<file path="src/rtl/seq_hit_tally.sv">
// Tally for sequence-detector hits: two-digit BCD count with sticky overflow,
// LED pulse stretcher and inter-hit gap measurement, all registered.
module seq_hit_tally #(
   parameter int unsigned STRETCH = 24,
   parameter int unsigned GAP_W   = 8
) (
   input  logic             clk,
   input  logic             clr,
   input  logic             hit,
   input  logic             en,
   output logic [3:0]       bcd_ones,
   output logic [3:0]       bcd_tens,
   output logic             ovf,
   output logic             led,
   output logic [GAP_W-1:0] gap,
   output logic             gap_vld
);

   typedef enum logic {IDLE, HOLD} state_t;

   localparam logic [23:0]      RELOAD  = 24'(STRETCH - 1);
   localparam logic [GAP_W-1:0] GAP_MAX = '1;

   state_t           state_q, state_d;
   logic [23:0]      timer_q, timer_d;
   logic             led_q, led_d;
   logic [3:0]       ones_q, ones_d;
   logic [3:0]       tens_q, tens_d;
   logic             ovf_q, ovf_d;
   logic [GAP_W-1:0] run_q, run_d;
   logic [GAP_W-1:0] gap_q, gap_d;
   logic             gap_vld_q, gap_vld_d;
   logic             seen_q, seen_d;
   logic             counted;

   function automatic logic [GAP_W-1:0] sat_inc(input logic [GAP_W-1:0] x);
      return (x == GAP_MAX) ? x : x + 1'b1;
   endfunction

   assign counted = hit & en;

   always_comb begin
      state_d   = state_q;
      timer_d   = timer_q;
      led_d     = led_q;
      ones_d    = ones_q;
      tens_d    = tens_q;
      ovf_d     = ovf_q;
      run_d     = run_q;
      gap_d     = gap_q;
      gap_vld_d = gap_vld_q;
      seen_d    = seen_q;

      if (counted) begin
         if (ones_q == 4'd9) begin
            ones_d = 4'd0;
            if (tens_q == 4'd9) begin
               tens_d = 4'd0;
               ovf_d  = 1'b1;
            end else begin
               tens_d = tens_q + 4'd1;
            end
         end else begin
            ones_d = ones_q + 4'd1;
         end
      end

      // Stretcher keeps decaying even while en=0; only counted hits reload it.
      case (state_q)
         IDLE: begin
            if (counted) begin
               state_d = HOLD;
               timer_d = RELOAD;
               led_d   = 1'b1;
            end
         end
         HOLD: begin
            if (counted) begin
               timer_d = RELOAD;
            end else if (timer_q != 24'd0) begin
               timer_d = timer_q - 24'd1;
            end else begin
               state_d = IDLE;
               led_d   = 1'b0;
            end
         end
         default: begin
            state_d = IDLE;
            led_d   = 1'b0;
         end
      endcase

      // Captured gap is the running count plus the hit cycle itself.
      if (counted) begin
         if (seen_q) begin
            gap_d     = sat_inc(run_q);
            gap_vld_d = 1'b1;
         end
         seen_d = 1'b1;
         run_d  = '0;
      end else if (en) begin
         run_d = sat_inc(run_q);
      end
   end

   always_ff @(posedge clk) begin
      if (clr) begin
         state_q   <= IDLE;
         timer_q   <= '0;
         led_q     <= 1'b0;
         ones_q    <= 4'd0;
         tens_q    <= 4'd0;
         ovf_q     <= 1'b0;
         run_q     <= '0;
         gap_q     <= '0;
         gap_vld_q <= 1'b0;
         seen_q    <= 1'b0;
      end else begin
         state_q   <= state_d;
         timer_q   <= timer_d;
         led_q     <= led_d;
         ones_q    <= ones_d;
         tens_q    <= tens_d;
         ovf_q     <= ovf_d;
         run_q     <= run_d;
         gap_q     <= gap_d;
         gap_vld_q <= gap_vld_d;
         seen_q    <= seen_d;
      end
   end

   assign bcd_ones = ones_q;
   assign bcd_tens = tens_q;
   assign ovf      = ovf_q;
   assign led      = led_q;
   assign gap      = gap_q;
   assign gap_vld  = gap_vld_q;

endmodule

</file>
<file path="config.mk">
export PLATFORM = asap7
export DESIGN_NAME = seq_hit_tally
export DESIGN_NICKNAME = d
export VERILOG_FILES = /design/src/rtl/seq_hit_tally.sv
export SDC_FILE = /design/constraint.sdc
export NUM_CORES = 1
export LEC_CHECK = 0
export BUFFER_PORTS_ARGS = -buffer_cell BUFx4_ASAP7_75t_R
export CORE_UTILIZATION = 25
export CORNER = BC
export DETAILED_ROUTE_END_ITERATION = 7
export PLACE_DENSITY_LB_ADDON = 0.1
export SETUP_SLACK_MARGIN = 2.0
export SYNTH_ARGS = -nofsm -noshare
export SYNTH_HDL_FRONTEND = slang
export SYNTH_SLANG_ARGS = --single-unit
</file>
<file path="constraint.sdc">
# times in ps, capacitances in fF
create_clock -name clk -period 190 [get_ports clk]
set_input_delay 19 -clock clk [delete_from_list [all_inputs] [get_ports clk]]
set_output_delay 19 -clock clk [all_outputs]
set_load 2 [all_outputs]
</file>
Word-level counts from Yosys, hierarchy flattened. Cells that the tools add are included.

Bits in registers: 53. Memory bits (read-only): 0. Output and inout bits: 19. Input port bits: 4. RAM bits: 0. Word-level logic and storage cells: 45. Bits in latches: 0. Memories: 0.

Bitwise logic cells: 2. Add/sub/neg operators: 4. $mul: 0. Equal/unequal tests: 7. Reduce and logical (&&, ||, !) cells: 7. Divide/modulo/power cells: 0. Mux-type cells: 15. Shift operators: 0. Order comparisons: 0.

Operators with widths (count): 2-to-1 mux 24 bit (3); case mux 24 bit (2 select lines) (1); nonzero test 24 bit (1); subtractor 24 x 1 -> 24 bit (second input constant) (1); adder 4 x 1 -> 4 bit (second input constant) (2); adder 8 x 1 -> 8 bit (second input constant) (1); equality test 4 bit (second input constant) (2); equality test 8 bit (second input constant) (1); 2-to-1 mux 4 bit (2); 2-to-1 mux 8 bit (1); 2-to-1 mux 1 bit (6); != test 2 bit (second input constant) (3); AND reduction 2 bit (3); AND reduction 3 bit (2); case mux 1 bit (2 select lines) (2); != test 3 x 1 -> 1 bit (second input constant) (1); OR reduction 2 bit (1); AND 1 bit (1); NOT 1 bit (1).

Depth between registers and ports, before layout. Gate-level depths: netlist of the first run.

Depth after elaboration: 4. Mapped depth: 8. Depth with buffers taken out: 5.

Worst setup path after synthesis of the first run. Ideal clock, no wire load.

Path kind: register to register. From: register timer_q[0]. To: register timer_q[15]. Arrival: 185.7 ps. Required time: 174.9 ps. Period minus slack after synthesis: 200.8 ps. Buffers on the path: 2. Cell stages (with the launch flop): 8. Setup time: 15.1 ps. Path slack: -10.8 ps. Cells stage by stage: DFFHQNx1 AND3x1 BUFx3 AND3x1 AO32x1 BUFx2 OA21x2 OA21x2.

Cells in the longest elaborated chain, start to end: 4. Elaborated cells on any way between the ends: 7. Classes of those cells: add/sub (1); eq/ne (1); mux (3); reduce/logical (2).

RTL lines: start, declared (line 25) `logic [23:0] timer_q, timer_d;`; start signal, assigned (line 120) `timer_q <= timer_d;`; subtractor 24 x 1 -> 24 bit (line 81) `timer_d = timer_q - 24'd1;`; 2-to-1 mux 24 bit (line 80) `end else if (timer_q != 24'd0) begin`; 2-to-1 mux 24 bit (line 78) `if (counted) begin`; case mux 24 bit (2 select lines) (line 69) `case (state_q)`.

Several ways; a longest one is shown, not always the timed one. The select of a mux whose other input is x is not followed. A chain may end at the register's enable or synchronous reset.

Worst setup path in the final report of the first run.
From: register timer_q[3]. To: register timer_q[20].

Same word-level chain as after synthesis.

==> run summary, run 1 <==
maximum VDD drop = 0.00883 V
Max-cap violations = 0
initial DRC count = 71
failing checks = negative setup slack
HP Class = in -> reg
share of layout cells above drive strength 1 = 43.0%
Syn. warnings = 1
outcome = complete, but fails checks
final setup vio count = 6
Netlist cell types = 35
global-route wire length before repair = 1390 um
number of global-route vias before repair = 2,868
Multi-input gate area = 21.9 sq um
M2 WL = 379 um
Crit Path Class = reg -> reg
post-route cell area = 50.6 sq um
Syn-to-layout area delta = 25.1%
Synth area leader = DFFHQNx1
hpwl dp = 625 um
Chip Width = 14.7 um
Total Routing Usage GR = 5.10%
WL/cell = 1.75 um
M3 routed WL = 395 um
P_leak = 35.5 nW
Num CTS Buffers = 5
RD Place Congestion = 0.503
pwr/cell area = 38,100 mW/mm^2
worst skew pair latency = 46 ps
Syn Area/Cell = 0.128 sq um
WL final = 840 um
GR Overflow Total = 0
asr flop ratio synth = 0%
Row Count = 46
io pins = 23
max-slew violations = 0
routed vias = 2,926
Reg area = 15.5 sq um
Clock Skew = 3.35 ps
share of the synthesized area in the top cell type = 38.2%
Slew headroom = 84.7%
Worst-Margin Slew = 48.8 ps
commonest non-fill, non-tap cells in the layout = 57 x BUFx3, 52 x DFFHQNx1, 37 x INVx1
CTS tree = built
Cells after Synth = 315
Mapped Nets = 319
core area = 157 sq um
Buffers on Ports = 22
routed vias/inst = 6.10
M4 wire len = 46 um
antenna-violating nets left = 0
full die area = 217 sq um
Final period util = 101%
CP Launch Type = register
worst path required time = 226 ps
post-layout net count = 392
Clock Sinks = 53
register area share after synthesis = 38.2%
fill count = 759
critical path capture point type = register
CP max FO = 7
Period minus WS final = 192 ps
main flop type after synthesis = DFFHQNx1
RSZ-0062 raised after global routing = true
DR pass1 iterations = 4
ranking of synthesized cells by area = DFFHQNx1 38%, AO21x1 5.8%, AOI21x1 4.9%, OA21x2 4.8%, OA211x2 4.6%
Root Buffer = BUFx4
critical path arrival = 228 ps
worst setup margin = -2.24 ps
Final Util = 32.2%
die height = 14.7 um
setup TNS = -10.7 ps
diode count = 0
clock transition at the registers of the reported paths = 23 ps
final hold violations = 0
most common cell after layout, fill and taps aside = BUFx3
clk buf depth = 2
flops & latches, synth = 53
largest net degree at the start of global routing = 17
Max Fclk = 5.20 GHz
Syn Std Cell Area = 40.4 sq um
DRC = 0
htree depth = 2
dpl cell area = 48.9 sq um
initial core utilization = 25.8%
[final cells by class]
type / count / area share, %
flip-flops and latches: 53 / 30.6
repair buffers: 83 / 15.3
well taps: 92 / 5.31
multi-input cells: 207 / 43.4
inverters: 38 / 3.32
clock buffers: 6 / 1.87
clock inverters: 1 / 0.202
[path summary, 6_finish.rpt]
kind,startpoint,end,slack (ps),cells past startpoint
setup / recovery,timer_q[3],timer_q[20],-2,6
hold / removal,clr,gap[2],3,3
setup reg to reg,timer_q[3],timer_q[20],-2,6
hold reg to reg,seen_q,seen_q,41,1
[synthesized netlist by cell type (10+ instances only)]
library cell	count
AND4x1	13
INVx1	37
DFFHQNx1	53
OA21x2	19
NOR2x1	12
OR3x1	10
AO21x1	27
NAND2x1	13
OA211x2	16
AOI21x1	17
AND2x2	13
AND3x1	16
[power breakdown]
group	total [mW]	leakage [nW]	switching, mW	internal [mW]
clock network	0.289	0.919	0.151	0.138
registers	0.556	8.73	0.0348	0.521
logic	1.08	25.9	0.535	0.548
[cells by family after synthesis]
family	share of synthesized area, %
compound gates	27.1
xor+xnor	2.38
simple gates	24.4
buf+inv	7.90
flops	38.2
[layer usage]
metal / vias to the layer above / track usage [%] / part of all wire (%)
M7: - / 0 / 0
M6: 0 / 0 / 0
M5: 0 / 1.49 / 2.1
M4: 20 / 1.95 / 5.5
M3: 86 / 9.65 / 47
M2: 1569 / 11.8 / 45
M1: 1251 / - / -
[state kept, by name, summed over array words and instances (netlist names)]
signal and count:
bcd_tens 4, led 1, gap_vld 1, seen_q 1
state_q 1, ovf 1, run_q 8, gap 8
timer_q 24, bcd_ones 4
[stage by stage]
| stage | power, mW | setup WS [ps] | std cells | hold slack [ps] |
|---|---|---|---|---|
| CTS | 1.90 | -3.92 | 476 | 2.66 |
| floorplan | 1.36 | -5.90 | 315 | 23.1 |
| detailed placement | 1.61 | -5.01 | 467 | 40.0 |
| global route | 2.01 | -9.27 | 480 | 3.66 |
| global placement | 1.61 | -4.02 | 467 | 39.7 |
| finish | 1.93 | -2.24 | 480 | 2.95 |
[worst max-delay path, stage by stage (launching register included)]
cell,delay [ps]
DFFHQNx1,45
AND5x2,32
AND4x2,33
AOI22x1,22
BUFx3,23
OR2x2,18
AOI21x1,8
[what timing repair did]
| item | CTS | global route |
|---|---|---|
| endpoints found under the setup margin | 14 | 26 |
| endpoints found under the hold margin | 9 | 0 |
| hold buffers | 1 | 0 |
| pin swaps | 6 | 5 |
| gates resized for setup | 1 | 4 |
| setup buffers | 1 | 4 |
Power figures use the tool's default switching activity.
==> run 2: changes to the inputs <==
CORE_ASPECT_RATIO = 0.7   (was default)
==> run summary, run 2 (synthesis gave the netlist of run 1 again) <==
worst slack at placement = -8.10 ps
Crit Path Class = reg -> reg
global-route wire length before repair = 1410 um
final hold violations = 0
CP Launch Type = register
Num CTS Buffers = 5
Buffers on Ports = 22
die height = 12.6 um
Psw = 0.738 mW
initial core utilization = 25.4%
critical path arrival = 227 ps
Max Fclk = 5.18 GHz
M4 wire len = 46 um
Chip Width = 17.2 um
DRC = 0
CP max FO = 6
RSZ-0062 raised after global routing = true
full die area = 217 sq um
largest net degree at the start of global routing = 17
maximum VDD drop = 0.00933 V
slowest CP cell = DFFHQNx1
worst path required time = 224 ps
critical path capture point type = register
final setup vio count = 5
DR pass1 iterations = 3
routed vias = 3,062
Clock Sinks = 53
number of global-route vias before repair = 2,778
failing checks = negative setup slack
switching fraction of total power = 38.1%
M2 WL = 456 um
core area = 159 sq um
GR Overflow Total = 0
cell internal pwr = 1.20 mW
commonest non-fill, non-tap cells in the layout = 58 x BUFx3, 52 x DFFHQNx1, 36 x INVx1
Root Buffer = BUFx4
htree depth = 2
crit-path cells = AND5x2 -> AND4x2 -> AOI22x1 -> BUFx3 -> OR2x2 -> AOI21x1
outcome = complete, but fails checks
CTS tree = built
P_leak = 35.9 nW
Final period util = 102%
Sequential Power Share = 28.7%
worst setup margin = -3.20 ps
initial DRC count = 85
setup TNS = -11.0 ps
RD Place Congestion = 0.531
share of layout cells above drive strength 1 = 44.4%
post-layout net count = 395
clock transition at the registers of the reported paths = 22 ps
diode count = 0
hpwl dp = 664 um
antenna-violating nets left = 0
io pins = 23
Max-cap violations = 0
M3 routed WL = 360 um
routed vias/inst = 6.51
HP Class = in -> reg
Final Util = 31.6%
Period minus WS final = 193 ps
max-slew violations = 0
Row Count = 39
clk buf depth = 2
largest register by flop count = timer_q
Clk pwr share = 11.7%
Total Routing Usage GR = 5.13%
slowest cell delay on critical path = 44 ps
pwr/cell area = 38,500 mW/mm^2
Clock Skew = 2.71 ps
max FFs per register = 24
Worst-Margin Slew = 84.2 ps
Highest Signal Layer = M5
worst skew pair latency = 45 ps
WL/cell = 1.88 um
logic gate share of total power = 59.7%
most common cell after layout, fill and taps aside = BUFx3
Slew headroom = 73.7%
Syn-to-layout area delta = 24.6%
WL final = 883 um
## run 2: critical path, delay by kind of cell (launching register included)
family | cells | cell delay (ps)
and+or+nand+nor | 3 | 86
DFF | 1 | 44
AOI/OAI and AO/OA | 2 | 27
buffers and inverters | 1 | 23
## run 2: layout make-up
| class | instances | area (sq um) |
|---|---|---|
| clock inverters | 1 | 0.0729 |
| well taps | 78 | 2.27 |
| clock buffers | 7 | 0.700 |
| inverters | 38 | 1.69 |
| fillers | 759 | 109 |
| repair buffers | 86 | 8.12 |
| multi-input cells | 207 | 22.0 |
| flip-flops and latches | 53 | 15.5 |
## run 2: path summary, 6_finish.rpt
path | from | endpoint | slack [ps] | depth (start not counted)
hold reg to reg | seen_q | seen_q | 40 | 1
hold / removal | clr | timer_q[5] | 5 | 3
setup / recovery | timer_q[5] | timer_q[21] | -3 | 6
setup reg to reg | timer_q[5] | timer_q[21] | -3 | 6
## run 2: per-stage QoR
stage	hold slack, ps	total power, mW	area, sq um	std cells
3_3_place_gp	38.1	1.61	48.3	450
2_1_floorplan	23.1	1.36	40.7	315
4_1_cts	3.41	1.86	49.7	464
6_report	5.15	1.94	50.3	470
3_5_place_dp	38.4	1.61	48.3	450
5_1_grt	3.89	2.02	50.3	470
## run 2: routing by layer
layer / track usage [%] / vias up
M7: 0 / -
M6: 0 / 0
M5: 1.50 / 0
M4: 1.63 / 23
M3: 8.30 / 111
M2: 13.9 / 1670
M1: - / 1258
## run 2: power groups by stage
stage	clock, mW	sequential [mW]	combinational [mW]
detailed placement	0	0.578	1.03
global placement	0	0.579	1.03
finish	0.226	0.556	1.16
CTS	0.234	0.556	1.07
global route	0.248	0.559	1.21
floorplan	0	0.600	0.758
## run 2: repair_timing
item / in CTS / in global routing
hold buffers: 1 / 0
gates cloned: 0 / 0
setup buffers: 5 / 6
gates resized for setup: 3 / 5
endpoints found under the hold margin: 6 / 0
pin swaps: 10 / 16
endpoints found under the setup margin: 20 / 26
==> run 3: changes to the inputs <==
==> constraint.sdc (replaced) <==
# times in ps, capacitances in fF
create_clock -name clk -period 190 [get_ports clk]
set_input_delay 9.5 -clock clk [delete_from_list [all_inputs] [get_ports clk]]
set_output_delay 9.5 -clock clk [all_outputs]
set_load 2 [all_outputs]
==> run summary, run 3 (synthesis gave the netlist of run 1 again) <==
largest net degree at the start of global routing = 16
DR pass1 iterations = 2
Finished Layout Cells = 467
critical path capture point type = register
Root Buffer = BUFx4
r2r worst-path depth = 6
largest register by flop count = timer_q
Max Fclk = 5.15 GHz
placed cells = 453
clock transition at the registers of the reported paths = 22 ps
outcome = complete, but fails checks
GR Overflow Total = 0
Crit Reg-Reg Startpoint = timer_q[5]
Final Util = 31.3%
WL/cell = 1.84 um
io pins = 23
hpwl dp = 657 um
RD Place Congestion = 0.537
max FFs per register = 24
CP max FO = 6
slowest CP cell = DFFHQNx1
Worst-Margin Slew = 66.1 ps
DRC = 0
critical path arrival = 228 ps
die height = 12.6 um
Crit Path Class = reg -> reg
post-layout net count = 392
Buffers on Ports = 22
Syn-to-layout area delta = 23.4%
pwr/cell area = 37,400 mW/mm^2
max-slew violations = 0
CTS tree = built
core area = 159 sq um
WL final = 860 um
Critical Path Source = timer_q[5]
routed vias/inst = 6.47
Clock Skew = 2.89 ps
crit-path cells = AND5x2 -> AND4x2 -> AOI22x1 -> BUFx3 -> OR2x2 -> AOI21x1
RSZ-0062 raised after global routing = true
setup TNS = -21.0 ps
Worst Hold Launch = hit
worst setup margin = -4.19 ps
Slew headroom = 79.3%
initial DRC count = 45
most common cell after layout, fill and taps aside = BUFx3
diode count = 0
Total Routing Usage GR = 4.94%
Max-cap violations = 0
initial core utilization = 25.4%
global-route wire length before repair = 1380 um
routed vias = 3,020
worst skew pair latency = 44 ps
antenna-violating nets left = 0
clk buf depth = 2
slowest cell delay on critical path = 44 ps
Tot Pwr = 1.87 mW
maximum VDD drop = 0.00940 V
Clock Sinks = 53
HP Class = in -> reg
failing checks = negative setup slack
Final period util = 102%
post-route cell area = 49.9 sq um
Row Count = 39
hold depth = 4
final hold violations = 0
CP Launch Type = register
P_leak = 35.3 nW
Chip Width = 17.2 um
share of layout cells above drive strength 1 = 43.2%
final setup vio count = 9
commonest non-fill, non-tap cells in the layout = 56 x BUFx3, 52 x DFFHQNx1, 37 x INVx1
htree depth = 2
dpl cell area = 48.5 sq um
worst path required time = 224 ps
Num CTS Buffers = 5
number of global-route vias before repair = 2,799
full die area = 217 sq um
Period minus WS final = 194 ps
## run 3: through the flow
| step | hold slack, ps | setup slack [ps] |
|---|---|---|
| after floorplan | 13.6 | -5.90 |
| after global placement | 32.2 | -5.06 |
| after detailed placement | 32.2 | -7.34 |
| after CTS | 5.70 | -4.22 |
| after global routing | 6.02 | -11.2 |
| final | 7.26 | -4.19 |
## run 3: repair_timing
item | in CTS | in global routing
endpoints found under the hold margin | 8 | 0
gates resized for setup | 2 | 2
setup buffers | 3 | 1
pin swaps | 4 | 3
hold buffers | 2 | 0
endpoints found under the setup margin | 18 | 17
## run 3: final timing paths
kind | end | slack [ps]
max | timer_q[20] | -4
min | timer_q[6] | 7
max reg2reg | timer_q[20] | -4
min reg2reg | seen_q | 40
## run 3: critical path: cells and delay by family, from the launching register on
| family | cells | cell delay [ps] |
|---|---|---|
| flip-flops | 1 | 44 |
| AO/OA/AOI/OAI | 2 | 27 |
| buffers and inverters | 1 | 24 |
| AND/OR/NAND/NOR | 3 | 86 |
## run 3: final cells by class
class	instances	area (sq um)
Clock buffer	7	0.700
Clock inverter	1	0.0729
Fill cell	767	109
Inverter	38	1.68
Multi-Input combinational cell	207	21.9
Sequential cell	53	15.5
Tap cell	78	2.27
Timing Repair Buffer	83	7.73
## run 3: metal layers
layer  vias to the layer above  GRT usage, %  wire length, um
M1                        1252             -                -
M2                        1661          13.6              461
M3                          83          8.11              351
M4                          24          1.38               29
M5                           0          1.24               18
M6                           0             0                0
M7                           -             0                0
## run 3: report_power, final
| part | total (mW) | leakage [nW] | switching, mW | internal, mW |
|---|---|---|---|---|
| Clock | 0.224 | 0.560 | 0.138 | 0.0860 |
| Sequential | 0.555 | 8.73 | 0.0341 | 0.521 |
| Combinational | 1.09 | 26.0 | 0.545 | 0.543 |
